### src/rtl/clock_ratio_gen_pkg.sv
// clock_ratio_gen shared types: run-state encoding, default
// sizing, configuration bundle and the run-control transition rule.
package clock_ratio_gen_pkg;

    localparam int CRG_N = 2;
    localparam int CRG_W = 16;

    typedef enum logic [1:0] {
        ST_IDLE = 2'd0,
        ST_RUN  = 2'd1,
        ST_DONE = 2'd2
    } state_e;

    typedef struct packed {
        logic [CRG_N-1:0][CRG_W-1:0] num;
        logic [CRG_W-1:0]            den;
        logic [CRG_W-1:0]            window;
    } crg_cfg_t;

    // Next run state; an abort takes priority over window expiry
    function automatic state_e fsm_next(
        input state_e cur,
        input logic   go,
        input logic   stop,
        input logic   win_end
    );
        state_e nxt;
        nxt = cur;
        unique case (cur)
            ST_IDLE, ST_DONE: begin
                if (go) nxt = ST_RUN;
            end
            ST_RUN: begin
                if (stop)         nxt = ST_IDLE;
                else if (win_end) nxt = ST_DONE;
            end
            default: nxt = ST_IDLE;
        endcase
        return nxt;
    endfunction

endpackage

### src/rtl/clock_ratio_gen_accumulator.sv
// Per-channel fractional accumulator: fires num times every den
// enabled cycles, registers the strobe and keeps a saturating tally.
module ratio_accumulator #(
    parameter int W = 16
) (
    input  logic         clk,
    input  logic         reset_n,
    input  logic         clear,
    input  logic         enable,
    input  logic [W-1:0] num,
    input  logic [W-1:0] den,
    output logic         strobe,
    output logic [W-1:0] count
);

    logic [W-1:0] acc_q;
    logic [W:0]   sum;
    logic         hit;
    logic [W-1:0] acc_d;

    // Sum is one bit wider; the wrapped remainder fits W bits once hit
    always_comb begin
        sum   = {1'b0, acc_q} + {1'b0, num};
        hit   = (sum >= {1'b0, den});
        acc_d = hit ? (acc_q + num - den) : sum[W-1:0];
    end

    // Residue register, cleared at run start
    always_ff @(posedge clk) begin
        if (!reset_n) begin
            acc_q <= '0;
        end else if (clear) begin
            acc_q <= '0;
        end else if (enable) begin
            acc_q <= acc_d;
        end
    end

    // Strobe and tally update on the same edge so the tally includes it
    always_ff @(posedge clk) begin
        if (!reset_n) begin
            strobe <= 1'b0;
            count  <= '0;
        end else if (clear) begin
            strobe <= 1'b0;
            count  <= '0;
        end else begin
            strobe <= enable & hit;
            if (enable && hit && (count != {W{1'b1}})) begin
                count <= count + 1'b1;
            end
        end
    end

endmodule

### src/rtl/clock_ratio_gen.sv
// Multi-channel ratio strobe generator: config handshake, run
// window control and one fractional accumulator per channel.
module clock_ratio_gen
    import clock_ratio_gen_pkg::*;
#(
    parameter int N = CRG_N,
    parameter int W = CRG_W
) (
    input  logic           clk,
    input  logic           reset_n,
    input  logic           cfg_valid,
    output logic           cfg_ready,
    input  logic [N*W-1:0] cfg_num,
    input  logic [W-1:0]   cfg_den,
    input  logic [W-1:0]   cfg_window,
    output logic           cfg_err,
    input  logic           start,
    input  logic           stop,
    output logic           busy,
    output logic           done,
    output logic [N-1:0]   strobe,
    output logic [N*W-1:0] count
);

    typedef struct packed {
        logic [N-1:0][W-1:0] num;
        logic [W-1:0]        den;
        logic [W-1:0]        window;
    } cfg_t;

    state_e       state_q;
    state_e       state_d;
    cfg_t         cfg_q;
    cfg_t         cfg_in;
    logic         cfg_err_q;
    logic         err_in;
    logic         err_eff;
    logic         cfg_fire;
    logic         run;
    logic         go;
    logic         win_end;
    logic [W-1:0] win_load;
    logic [W-1:0] win_q;
    logic         done_q;

    // Offered config as a bundle, with its legality verdict
    always_comb begin
        cfg_in.num    = cfg_num;
        cfg_in.den    = cfg_den;
        cfg_in.window = cfg_window;
        err_in        = (cfg_den == '0);
        for (int j = 0; j < N; j++) begin
            if (cfg_num[j*W +: W] > cfg_den) err_in = 1'b1;
        end
    end

    assign run       = (state_q == ST_RUN);
    assign cfg_ready = reset_n & ~run;
    assign cfg_fire  = cfg_valid & cfg_ready;

    // A config arriving with start is the one that run uses
    assign err_eff  = cfg_fire ? err_in : cfg_err_q;
    assign win_load = cfg_fire ? cfg_window : cfg_q.window;
    assign go       = ~run & start & ~err_eff;
    assign win_end  = run & (win_q == W'(1));
    assign state_d  = fsm_next(state_q, go, stop, win_end);

    // Run state and the single-cycle completion pulse
    always_ff @(posedge clk) begin
        if (!reset_n) begin
            state_q <= ST_IDLE;
            done_q  <= 1'b0;
        end else begin
            state_q <= state_d;
            done_q  <= run & (state_d == ST_DONE);
        end
    end

    // Config registers; zero den out of reset is flagged illegal
    always_ff @(posedge clk) begin
        if (!reset_n) begin
            cfg_q     <= '0;
            cfg_err_q <= 1'b1;
        end else if (cfg_fire) begin
            cfg_q     <= cfg_in;
            cfg_err_q <= err_in;
        end
    end

    // Remaining run cycles; zero means unbounded
    always_ff @(posedge clk) begin
        if (!reset_n) begin
            win_q <= '0;
        end else if (go) begin
            win_q <= win_load;
        end else if (run && (win_q != '0)) begin
            win_q <= win_q - 1'b1;
        end
    end

    for (genvar j = 0; j < N; j++) begin : g_ch
        ratio_accumulator #(
            .W (W)
        ) u_acc (
            .clk     (clk),
            .reset_n (reset_n),
            .clear   (go),
            .enable  (run),
            .num     (cfg_q.num[j]),
            .den     (cfg_q.den),
            .strobe  (strobe[j]),
            .count   (count[j*W +: W])
        );
    end

    assign busy    = run;
    assign done    = done_q;
    assign cfg_err = cfg_err_q;

endmodule
### config.mk
export PLATFORM = ihp-sg13g2
export DESIGN_NAME = clock_ratio_gen
export DESIGN_NICKNAME = d
export VERILOG_FILES = /design/src/rtl/clock_ratio_gen_pkg.sv /design/src/rtl/clock_ratio_gen_accumulator.sv /design/src/rtl/clock_ratio_gen.sv
export SDC_FILE = /design/constraint.sdc
export NUM_CORES = 1
export LEC_CHECK = 0
export BUFFER_PORTS_ARGS = -buffer_cell sg13g2_buf_2
export CAP_MARGIN = 20
export CORE_UTILIZATION = 45
export DETAILED_ROUTE_END_ITERATION = 10
export MAX_ROUTING_LAYER = Metal4
export SYNTH_ARGS = -nofsm -noshare
export SYNTH_HDL_FRONTEND = slang
export SYNTH_HIERARCHICAL = 1
export SYNTH_SLANG_ARGS = --single-unit
### constraint.sdc
create_clock -name clk -period 3 [get_ports clk]
set_clock_uncertainty 0.05 [all_clocks]
set_input_delay 0.75 -clock clk [delete_from_list [all_inputs] [get_ports clk]]
set_output_delay 0.75 -clock clk [all_outputs]
set_load 0.05 [all_outputs]
==> flow_metrics.tcl, run 1 <==
set metrics [dict create \
    leakage_nw 1670 \
    crit_slowest_cell "dfrbpq_2" \
    cts_hold_buf 0 \
    regArea_um2 7370 \
    yosys_warnings 5 \
    drtAntennaViolNets 0 \
    fillers 3141 \
    die_x_um 269 \
    slowest_delay_ns 0.21 \
    rows 61 \
    gp_congestion 0.625 \
    synthCells 1910 \
    status "finished with violations" \
    wl_metal2_mm 30.4 \
    whs_ns 0.247 \
    drv_fanout 1 \
    min_period_over_period_pct 99.0 \
    die_y_um 269 \
    num_vias 14500 \
    n_antenna_cell 0 \
    required_ns 3.21 \
    wl_metal4_mm 3.54 \
    cts.sinks 150 \
    ir_worst_vdd_mv 6.59 \
    yosysUniqueCellTypes 40 \
    wl_mm 57.6 \
    fmax_mhz 337 \
    violations "max-fanout violations" \
    min_path_type "reg2reg" \
    critPathKind "reg2reg" \
    grt_pass1_wl_mm 87.9 \
    cp_max_fo 5 \
    maxSlewViolCount 0 \
    grtUsageTotal_pct 13.9 \
    multi_input_area_um2 15600 \
    seq_area_frac_synth_pct 29.7 \
    p_switching_mw 1.72 \
    final_common_cell "buf_1" \
    ios 107 \
    highest_layer "Metal4" \
    viasPerCell 6.13 \
    synth_ff_type "dfrbpq_1" \
    hold_viol 0 \
    layout.nets 2419 \
    p_comb_share_pct 22.9 \
    final_cell_mix "buf_1, nor2_1, o21ai_1, tiehi, nand3_1" \
    die_area_um2 72600 \
    period_minus_slack_ns 2.97 \
    powerDensity_nw_per_um2 231 \
    drv_cap 0 \
    syn_to_final_growth_pct 18.8 \
    seq_power_share_pct 42.3 \
    cts_tree "built" \
    cp.arrival_ns 3.18 \
    endpoint_kind "flip-flop" \
    crit_path_start_kind "flip-flop" \
    start_util_pct 45.9 \
    syn_area_um2 24700 \
    grt_max_degree 17 \
    syn_avg_cell_area_um2 12.9 \
    worstPathCellList "xnor2_1 > xnor2_1 > buf_2 > a21o_1 > a221oi_1 > buf_2 > nand3b_1 > nand3_1 > a21oi_2 > o21ai_1 > buf_1 > nand4_1 > nand4_1 > buf_2 > nand2_1 > nand3_1 > a21o_1 > a221oi_1 > nand3_1 > mux2_1 > a21oi_2" \
    cts_root_buf "buf_8" \
    h-tree-depth 5 \
    power.total_mw 6.79 \
    clk_pin_slew_ns 0.03 \
    routedWlPerCell_um 24.4 \
    first_pass_iters 5 \
    drive_gt1_share_pct 11.7 \
    cts_buffers 49 \
    drt_iter0_drc 926 \
    port_buffers 106 \
    clk_path_buf_depth 3 \
    place_hpwl_mm 45.6 \
    grt_overflow 0 \
    critPathTopFamily "compound AO/OA/AOI/OAI gates" \
    grt_pass1_vias 13600 \
    core_um2 53900 \
    ys_ff_latch 150 \
    critPathBufInv 4 \
    swShare_pct 25.4 \
    wl_metal3_mm 23.7 \
    nWellTaps 0 \
    worst_pin_slew_ns 0.440 \
    clock_power_share_pct 34.8 \
    antenna_found_initial 0 \
    finalSetupTns_ns 0 \
    cellInternalPower_mw 5.06 \
    rsz0062_at_grt "true" \
    drc_errors 0 \
    slew_headroom_pct 82.4 \
    clock_latency_ns 0.38 \
    setup_viol 0 \
    regToRegSetupSlack_ns 0.03 \
]
## stage by stage
stage               utilization (%)  std cells  setup slack [ns]  cell area, um2
floorplan                         -       2057             0.307           25800
detailed placement             50.0       2213            -0.126           26900
finish                         54.5       2358            0.0305           29400
global route                   54.5       2358            -0.168           29400
CTS                            53.0       2279          0.000660           28500
global placement               50.0       2213           -0.0169           26900
## kinds of logic after synthesis
family / share of synthesized area [%]
other: 0.0880
xor gates and xnor gates: 11.3
and+or+nand+nor: 31.1
buffers and inverters: 7.76
muxes: 3.53
AOI/OAI and AO/OA: 16.5
DFF: 29.7
## path summary, 6_finish.rpt
kind	startpoint	to	cells past startpoint
worst max-delay path	cfg_q[35]$_SDFFE_PN0P_	g_ch[0].u_acc/acc_q[14]$_SDFFE_PP0P_	21
worst min-delay path	state_q[1]$_SDFF_PN0_	state_q[1]$_SDFF_PN0_	2
worst max register to register	cfg_q[35]$_SDFFE_PN0P_	g_ch[0].u_acc/acc_q[14]$_SDFFE_PP0P_	21
worst min register to register	state_q[1]$_SDFF_PN0_	state_q[1]$_SDFF_PN0_	2
## registers in the layout, indices dropped and copies added (netlist names)
name               flops
win_q                 16
g_ch.u_acc/acc_q      32
done                   1
state_q                2
g_ch.u_acc/strobe      2
g_ch.u_acc/count      32
cfg_q                 64
cfg_err                1
## metal layers
layer	vias up	global-route usage [%]
Metal5	-	-
Metal4	0	0.556
Metal3	525	15.1
Metal2	6554	25.8
Metal1	7386	-
## synthesized netlist by cell type (6+ instances only)
cell type | count | area, um2
nor2_1 | 190 | 1380
o21ai_1 | 183 | 1660
dfrbpq_1 | 150 | 7350
nand3_1 | 142 | 1290
nand2_1 | 140 | 1020
xnor2_1 | 132 | 1920
inv_1 | 125 | 680
a21oi_1 | 120 | 1090
buf_1 | 97 | 704
and2_1 | 75 | 680
xor2_1 | 61 | 885
nor2b_1 | 59 | 535
nand2b_1 | 49 | 445
nor3_1 | 45 | 408
a221oi_1 | 38 | 552
mux2_1 | 36 | 653
nand4_1 | 36 | 392
a21o_1 | 33 | 419
nand3b_1 | 28 | 356
a22oi_1 | 25 | 271
or2_1 | 25 | 227
nor4_1 | 17 | 185
and3_1 | 14 | 178
buf_8 | 13 | 307
mux2_2 | 11 | 220
or3_1 | 10 | 127
buf_2 | 9 | 81.6
and4_1 | 8 | 116
or4_1 | 8 | 116
a21oi_2 | 6 | 87.1
## layout make-up
cell class,count,area share (%)
multi-input cells,1505,53.0
flip-flops and latches,150,25.1
repair buffers,369,10.6
clock buffers,49,5.12
tie cells,150,3.70
inverters,125,2.34
clock inverters,10,0.185
## power by group through the flow
stage / Sequential, mW / Combinational [mW] / Clock (mW)
floorplan: 2.85 / 1.07 / 0
global placement: 2.89 / 1.41 / 0
detailed placement: 2.89 / 1.43 / 0
CTS: 2.87 / 1.45 / 2.40
global route: 2.88 / 1.70 / 2.51
finish: 2.87 / 1.56 / 2.36
## tightest hold or removal path, delay by kind of cell, from the launching register on
family	cells	cell delay, ns
flip-flops	1	0.17
AND/OR/NAND/NOR	1	0.04
AO/OA/AOI/OAI	1	0.05
## timing repair
item                                   in CTS  in global routing
pin swaps                                  10                 71
gates resized for setup                     2                 65
endpoints found under the hold margin       0                  0
setup endpoints to repair                   5                 63
setup buffers                               7                 79
Note: power is estimated with default switching activity, not from simulation.
==> run 2, diff against run 1 <==
--- a/config.mk
+++ b/config.mk
@@ -8,8 +8,10 @@
 export BUFFER_PORTS_ARGS = -buffer_cell sg13g2_buf_2
 export CAP_MARGIN = 20
 export CORE_UTILIZATION = 45
+export CTS_BUF_LIST = sg13g2_buf_16
 export DETAILED_ROUTE_END_ITERATION = 10
 export MAX_ROUTING_LAYER = Metal4
+export PLACE_DENSITY = 0.61
 export SYNTH_ARGS = -nofsm -noshare
 export SYNTH_HDL_FRONTEND = slang
 export SYNTH_HIERARCHICAL = 1
==> run 2 against run 1 <==
Against the previous run:
- the run ends with max-fanout violations, negative setup slack unresolved
- cell count fell by 0.64%
- via count fell by 0.55%
- core utilization rose by 1.4 points
- register-to-register slack got worse by 0.04 ns
- non-clock buffer count fell by 15
- critical path depth rose by 10
- largest cell class unchanged
==> flow_metrics.tcl, run 2 (synthesized netlist as in run 1, its figures left out) <==
set metrics [dict create \
    setup_viol 1 \
    die_x_um 269 \
    clk_pin_slew_ns 0.02 \
    n_antenna_cell 0 \
    h-tree-depth 5 \
    grtUsageTotal_pct 14.1 \
    final_cell_area_um2 30100 \
    violations "max-fanout violations, negative setup slack" \
    wl_metal3_mm 24.8 \
    syn_to_final_growth_pct 21.8 \
    powerDensity_nw_per_um2 257 \
    maxSlewViolCount 0 \
    cts_tree "built" \
    hold_viol 0 \
    cts_buffers 49 \
    grt_pass1_vias 13800 \
    crit_slowest_cell "dfrbpq_2" \
    clock_power_share_pct 42.5 \
    finalWorstSetupSlack_ns -0.0140 \
    nWellTaps 0 \
    wl_mm 58.2 \
    grt_overflow 0 \
    grt_max_degree 17 \
    antenna_found_initial 0 \
    port_buffers 106 \
    place_hpwl_mm 45.7 \
    p_comb_share_pct 20.4 \
    leakage_nw 1640 \
    placed_cell_area_um2 27000 \
    status "finished with violations" \
    ios 107 \
    p_switching_mw 1.87 \
    critPathTopFamily "buffers and inverters" \
    critPathBufInv 20 \
    rsz0062_at_grt "true" \
    core_um2 53900 \
    routedWlPerCell_um 24.8 \
    ir_worst_vdd_mv 14.0 \
    regArea_um2 7370 \
    grt_pass1_wl_mm 89.1 \
    critPathKind "reg2reg" \
    clk_path_buf_depth 3 \
    drtAntennaViolNets 0 \
    cp_max_fo 8 \
    drive_gt1_share_pct 11.4 \
    worst_pin_slew_ns 0.458 \
    min_path_type "reg2reg" \
    rr_worst_depth 31 \
    layout.nets 2404 \
    final_cell_mix "buf_1, nor2_1, o21ai_1, tiehi, nand3_1" \
    gp_congestion 0.599 \
    num_vias 14400 \
    period_minus_slack_ns 3.01 \
    cp.arrival_ns 3.13 \
    drc_errors 0 \
    wl_metal2_mm 30.2 \
    fillers 3135 \
    viasPerCell 6.14 \
    fmax_mhz 332 \
    min_period_over_period_pct 100 \
    required_ns 3.12 \
    drt_iter0_drc 1041 \
    slowest_delay_ns 0.22 \
    cellInternalPower_mw 5.88 \
    rows 61 \
    holdPathStages 2 \
    worstSetupPathDepth 31 \
    first_pass_iters 7 \
    largest_register_ffs 64 \
    die_y_um 269 \
    crit_top_cell "buf_1" \
    drv_cap 0 \
    cts.sinks 150 \
    seq_power_share_pct 37.1 \
    endpoint_kind "flip-flop" \
    final_common_cell "buf_1" \
    crit_path_start_kind "flip-flop" \
    drv_fanout 1 \
    die_area_um2 72600 \
    largestRegisters "cfg_q (64), g_ch.u_acc/acc_q (32), g_ch.u_acc/count (32)" \
    whs_ns 0.244 \
    clock_latency_ns 0.29 \
    multi_input_area_um2 15600 \
    wl_metal4_mm 3.26 \
    swShare_pct 24.1 \
    regMostFlops "cfg_q" \
    cts_root_buf "buf_16" \
    start_util_pct 45.9 \
    slew_headroom_pct 81.8 \
]
[run 2: cell types whose count changed in the layout (fill, tap and decap cells not counted), moves of 2 or more]
cell    before  now
buf_16      16   51
buf_2      139  124
nor2_1     187  185
buf_8       41   12
nor3_1      41   43
nor3_2       7    5
buf_1      216  205
nor2_2       3    5
buf_4        6   11
[run 2: path summary, 6_finish.rpt]
path / startpoint / endpoint / slack [ns]
max: cfg_q[48]$_SDFFE_PN0P_ / g_ch[1].u_acc/acc_q[6]$_SDFFE_PP0P_ / -0.01
min: state_q[1]$_SDFF_PN0_ / state_q[1]$_SDFF_PN0_ / 0.24
max reg2reg: cfg_q[48]$_SDFFE_PN0P_ / g_ch[1].u_acc/acc_q[6]$_SDFFE_PP0P_ / -0.01
min reg2reg: state_q[1]$_SDFF_PN0_ / state_q[1]$_SDFF_PN0_ / 0.24
[run 2: worst min-delay path: cells and delay by family, from the launching register on]
family / cells / cell delay [ns]
simple gates: 1 / 0.04
compound gates: 1 / 0.05
flops: 1 / 0.17
[run 2: timing repair]
item,4_1_cts,5_1_grt
setup buffers,0,75
hold buffers,0,0
setup endpoints to repair,0,64
resized for setup,0,58
[run 2: per-layer routing]
layer | track usage [%] | part of all wire (%)
Metal2 | 25.3 | 52
Metal3 | 16.0 | 43
Metal4 | 0.373 | 5.6
Metal5 | - | 0
[run 2: area by class of cell]
type | count | area share, %
Clock buffer | 49 | 7.38
Timing Repair Buffer | 354 | 10.4
Inverter | 125 | 2.26
Clock inverter | 10 | 0.181
Sequential cell | 150 | 24.5
Multi-Input combinational cell | 1505 | 51.7
Tie cell | 150 | 3.61
[run 2: power groups by stage]
stage	Combinational, mW	Clock, mW	Sequential, mW
2_1_floorplan	1.07	0	2.85
3_3_place_gp	1.44	0	2.89
3_5_place_dp	1.45	0	2.89
4_1_cts	1.47	3.33	2.87
5_1_grt	1.74	3.43	2.89
6_report	1.58	3.29	2.88
[run 2: per-stage QoR]
step	instances	util [%]	TNS [ns]	setup slack, ns	power (mW)
finish	2343	55.9	-0.0140	-0.0140	7.75
detailed placement	2209	50.1	0	0.0218	4.35
floorplan	2057	-	0	0.307	3.92
CTS	2268	54.3	0	0.00723	7.67
global route	2343	55.9	-1.70	-0.262	8.06
global placement	2209	50.1	0	0.00812	4.33
==> run 3, diff against run 2 <==
--- a/config.mk
+++ b/config.mk
@@ -10,6 +10,7 @@
 export CORE_UTILIZATION = 45
 export CTS_BUF_LIST = sg13g2_buf_16
 export DETAILED_ROUTE_END_ITERATION = 10
+export GPL_TIMING_DRIVEN = 0
 export MAX_ROUTING_LAYER = Metal4
 export PLACE_DENSITY = 0.61
 export SYNTH_ARGS = -nofsm -noshare
==> run 3 against run 2 <==
Against the previous run:
- the run still ends with max-fanout violations, negative setup slack unresolved
- register-to-register slack worse by 0.13 ns
- critical endpoint is now g_ch[1].u_acc/acc_q[14]$_SDFFE_PP0P_
- core utilization is 3.6 points higher
- non-clock buffer count up 124
- largest power group unchanged
- worst hold slack lost 0.0042 ns
==> flow_metrics.tcl, run 3 (synthesized netlist as in run 1, its figures left out) <==
set metrics [dict create \
    status "finished with violations" \
    violations "max-fanout violations, negative setup slack" \
    port_buffers 98 \
    slew_headroom_pct 81.8 \
    fin_cells 2467 \
    grt_pass1_wl_mm 94.7 \
    wl_mm 63.5 \
    rsz0062_at_grt "true" \
    clock_power_share_pct 40.7 \
    n_antenna_cell 0 \
    cp.arrival_ns 3.26 \
    p_switching_mw 1.98 \
    clk_path_buf_depth 3 \
    final_cell_mix "buf_1, o21ai_1, nor2_1, tiehi, nand3_1" \
    grt_overflow 0 \
    grtUsageTotal_pct 15.2 \
    required_ns 3.11 \
    crit_path_start_kind "flip-flop" \
    hold_viol 0 \
    antenna_found_initial 0 \
    viasPerCell 6.02 \
    rows 61 \
    grt_max_degree 17 \
    wl_metal4_mm 3.19 \
    fillers 3050 \
    die_y_um 269 \
    num_vias 14800 \
    p_comb_share_pct 23.9 \
    die_x_um 269 \
    min_path_type "reg2reg" \
    cellInternalPower_mw 6.09 \
    finalWorstSetupSlack_ns -0.146 \
    drv_cap 0 \
    cts_root_buf "buf_16" \
    regToRegSetupSlack_ns -0.15 \
    ir_worst_vdd_mv 5.08 \
    regArea_um2 7380 \
    leakage_nw 1550 \
    power.total_mw 8.07 \
    clk_pin_slew_ns 0.02 \
    drv_fanout 1 \
    maxSlewViolCount 0 \
    grt_pass1_vias 14200 \
    multi_input_area_um2 15800 \
    finalSetupTns_ns -0.382 \
    die_area_um2 72600 \
    h-tree-depth 5 \
    nWellTaps 0 \
    final_common_cell "buf_1" \
    placed_cells 2226 \
    endpoint_kind "flip-flop" \
    critPathKind "reg2reg" \
    cts_tree "built" \
    syn_to_final_growth_pct 29.6 \
    largestRegisters "cfg_q (64), g_ch.u_acc/acc_q (32), g_ch.u_acc/count (32)" \
    min_period_over_period_pct 105 \
    routedWlPerCell_um 25.8 \
    wl_metal2_mm 33.4 \
    fmax_mhz 318 \
    first_pass_iters 5 \
    seq_power_share_pct 35.5 \
    swShare_pct 24.5 \
    wl_metal3_mm 27.0 \
    period_minus_slack_ns 3.15 \
    largest_register_ffs 64 \
    powerDensity_nw_per_um2 252 \
    place_hpwl_mm 48.1 \
    cts.sinks 150 \
    drive_gt1_share_pct 14.8 \
    clock_latency_ns 0.29 \
    start_util_pct 45.9 \
    fin_util_pct 59.5 \
    drtAntennaViolNets 0 \
    setup_viol 5 \
    cp_max_fo 6 \
    drc_errors 0 \
    cts_buffers 49 \
    ios 107 \
    regMostFlops "cfg_q" \
    layout.nets 2528 \
    worst_pin_slew_ns 0.457 \
    gp_congestion 0.586 \
    drt_iter0_drc 906 \
    core_um2 53900 \
    place_ws_ns -0.785 \
]
run 3: path summary, 6_finish.rpt:
check | startpoint | end | cells after the start
max | g_ch[1].u_acc/acc_q[3]$_SDFFE_PP0P_ | g_ch[1].u_acc/acc_q[14]$_SDFFE_PP0P_ | 23
min | cfg_q[57]$_SDFFE_PN0P_ | cfg_q[57]$_SDFFE_PN0P_ | 2
max reg2reg | g_ch[1].u_acc/acc_q[3]$_SDFFE_PP0P_ | g_ch[1].u_acc/acc_q[14]$_SDFFE_PP0P_ | 23
min reg2reg | cfg_q[57]$_SDFFE_PN0P_ | cfg_q[57]$_SDFFE_PN0P_ | 2
run 3: timing repair:
item | CTS | global route
hold buffers | 0 | 0
cloned | 0 | 0
resized for setup | 61 | 153
setup buffers | 104 | 111
endpoints found under the setup margin | 66 | 65
pin swaps | 58 | 139
run 3: layout make-up:
type,instances,area share (%)
multi-input cells,1505,49.3
flip-flops and latches,150,23.0
repair buffers,364,10.7
clock buffers,49,6.94
plain buffers,114,4.32
tie cells,150,3.40
inverters,125,2.16
clock inverters,10,0.170
run 3: power by group through the flow:
stage          clock network, mW  logic, mW  registers (mW)
3_3_place_gp                   0       1.37            2.88
3_5_place_dp                   0       1.45            2.87
2_1_floorplan                  0       1.07            2.85
5_1_grt                     3.42       2.09            2.87
6_report                    3.28       1.93            2.86
4_1_cts                     3.31       1.59            2.86
run 3: through the flow:
step,hold WS (ns),instance area [um2]
finish,0.240,32000
detailed placement,0.232,27200
global placement,0.229,26700
CTS,0.239,30500
global route,0.260,32000
floorplan,0.215,25800
run 3: worst max-delay path, stage by stage, from the launching register on:
cell      delay, ns
dfrbpq_2       0.18
buf_8          0.07
xnor2_1        0.12
xnor2_1        0.12
buf_2          0.12
buf_1          0.09
nor2_1         0.05
a221oi_1       0.12
buf_2          0.15
nand3b_1       0.14
nand3_1        0.10
a21oi_2        0.10
o21ai_1        0.16
buf_2          0.13
nand4_1        0.13
nand4_1        0.08
buf_2          0.11
nor3_2         0.05
nor3_2         0.21
nand3_1        0.22
mux2_1         0.19
nand3_1        0.10
mux2_1         0.17
a21oi_2        0.07
run 3: routing by layer:
layer,vias to the layer above,part of all wire [%],GRT usage (%)
Metal5,-,0,-
Metal4,0,5.0,0.509
Metal3,501,42,17.2
Metal2,6756,53,27.5
Metal1,7591,-,-
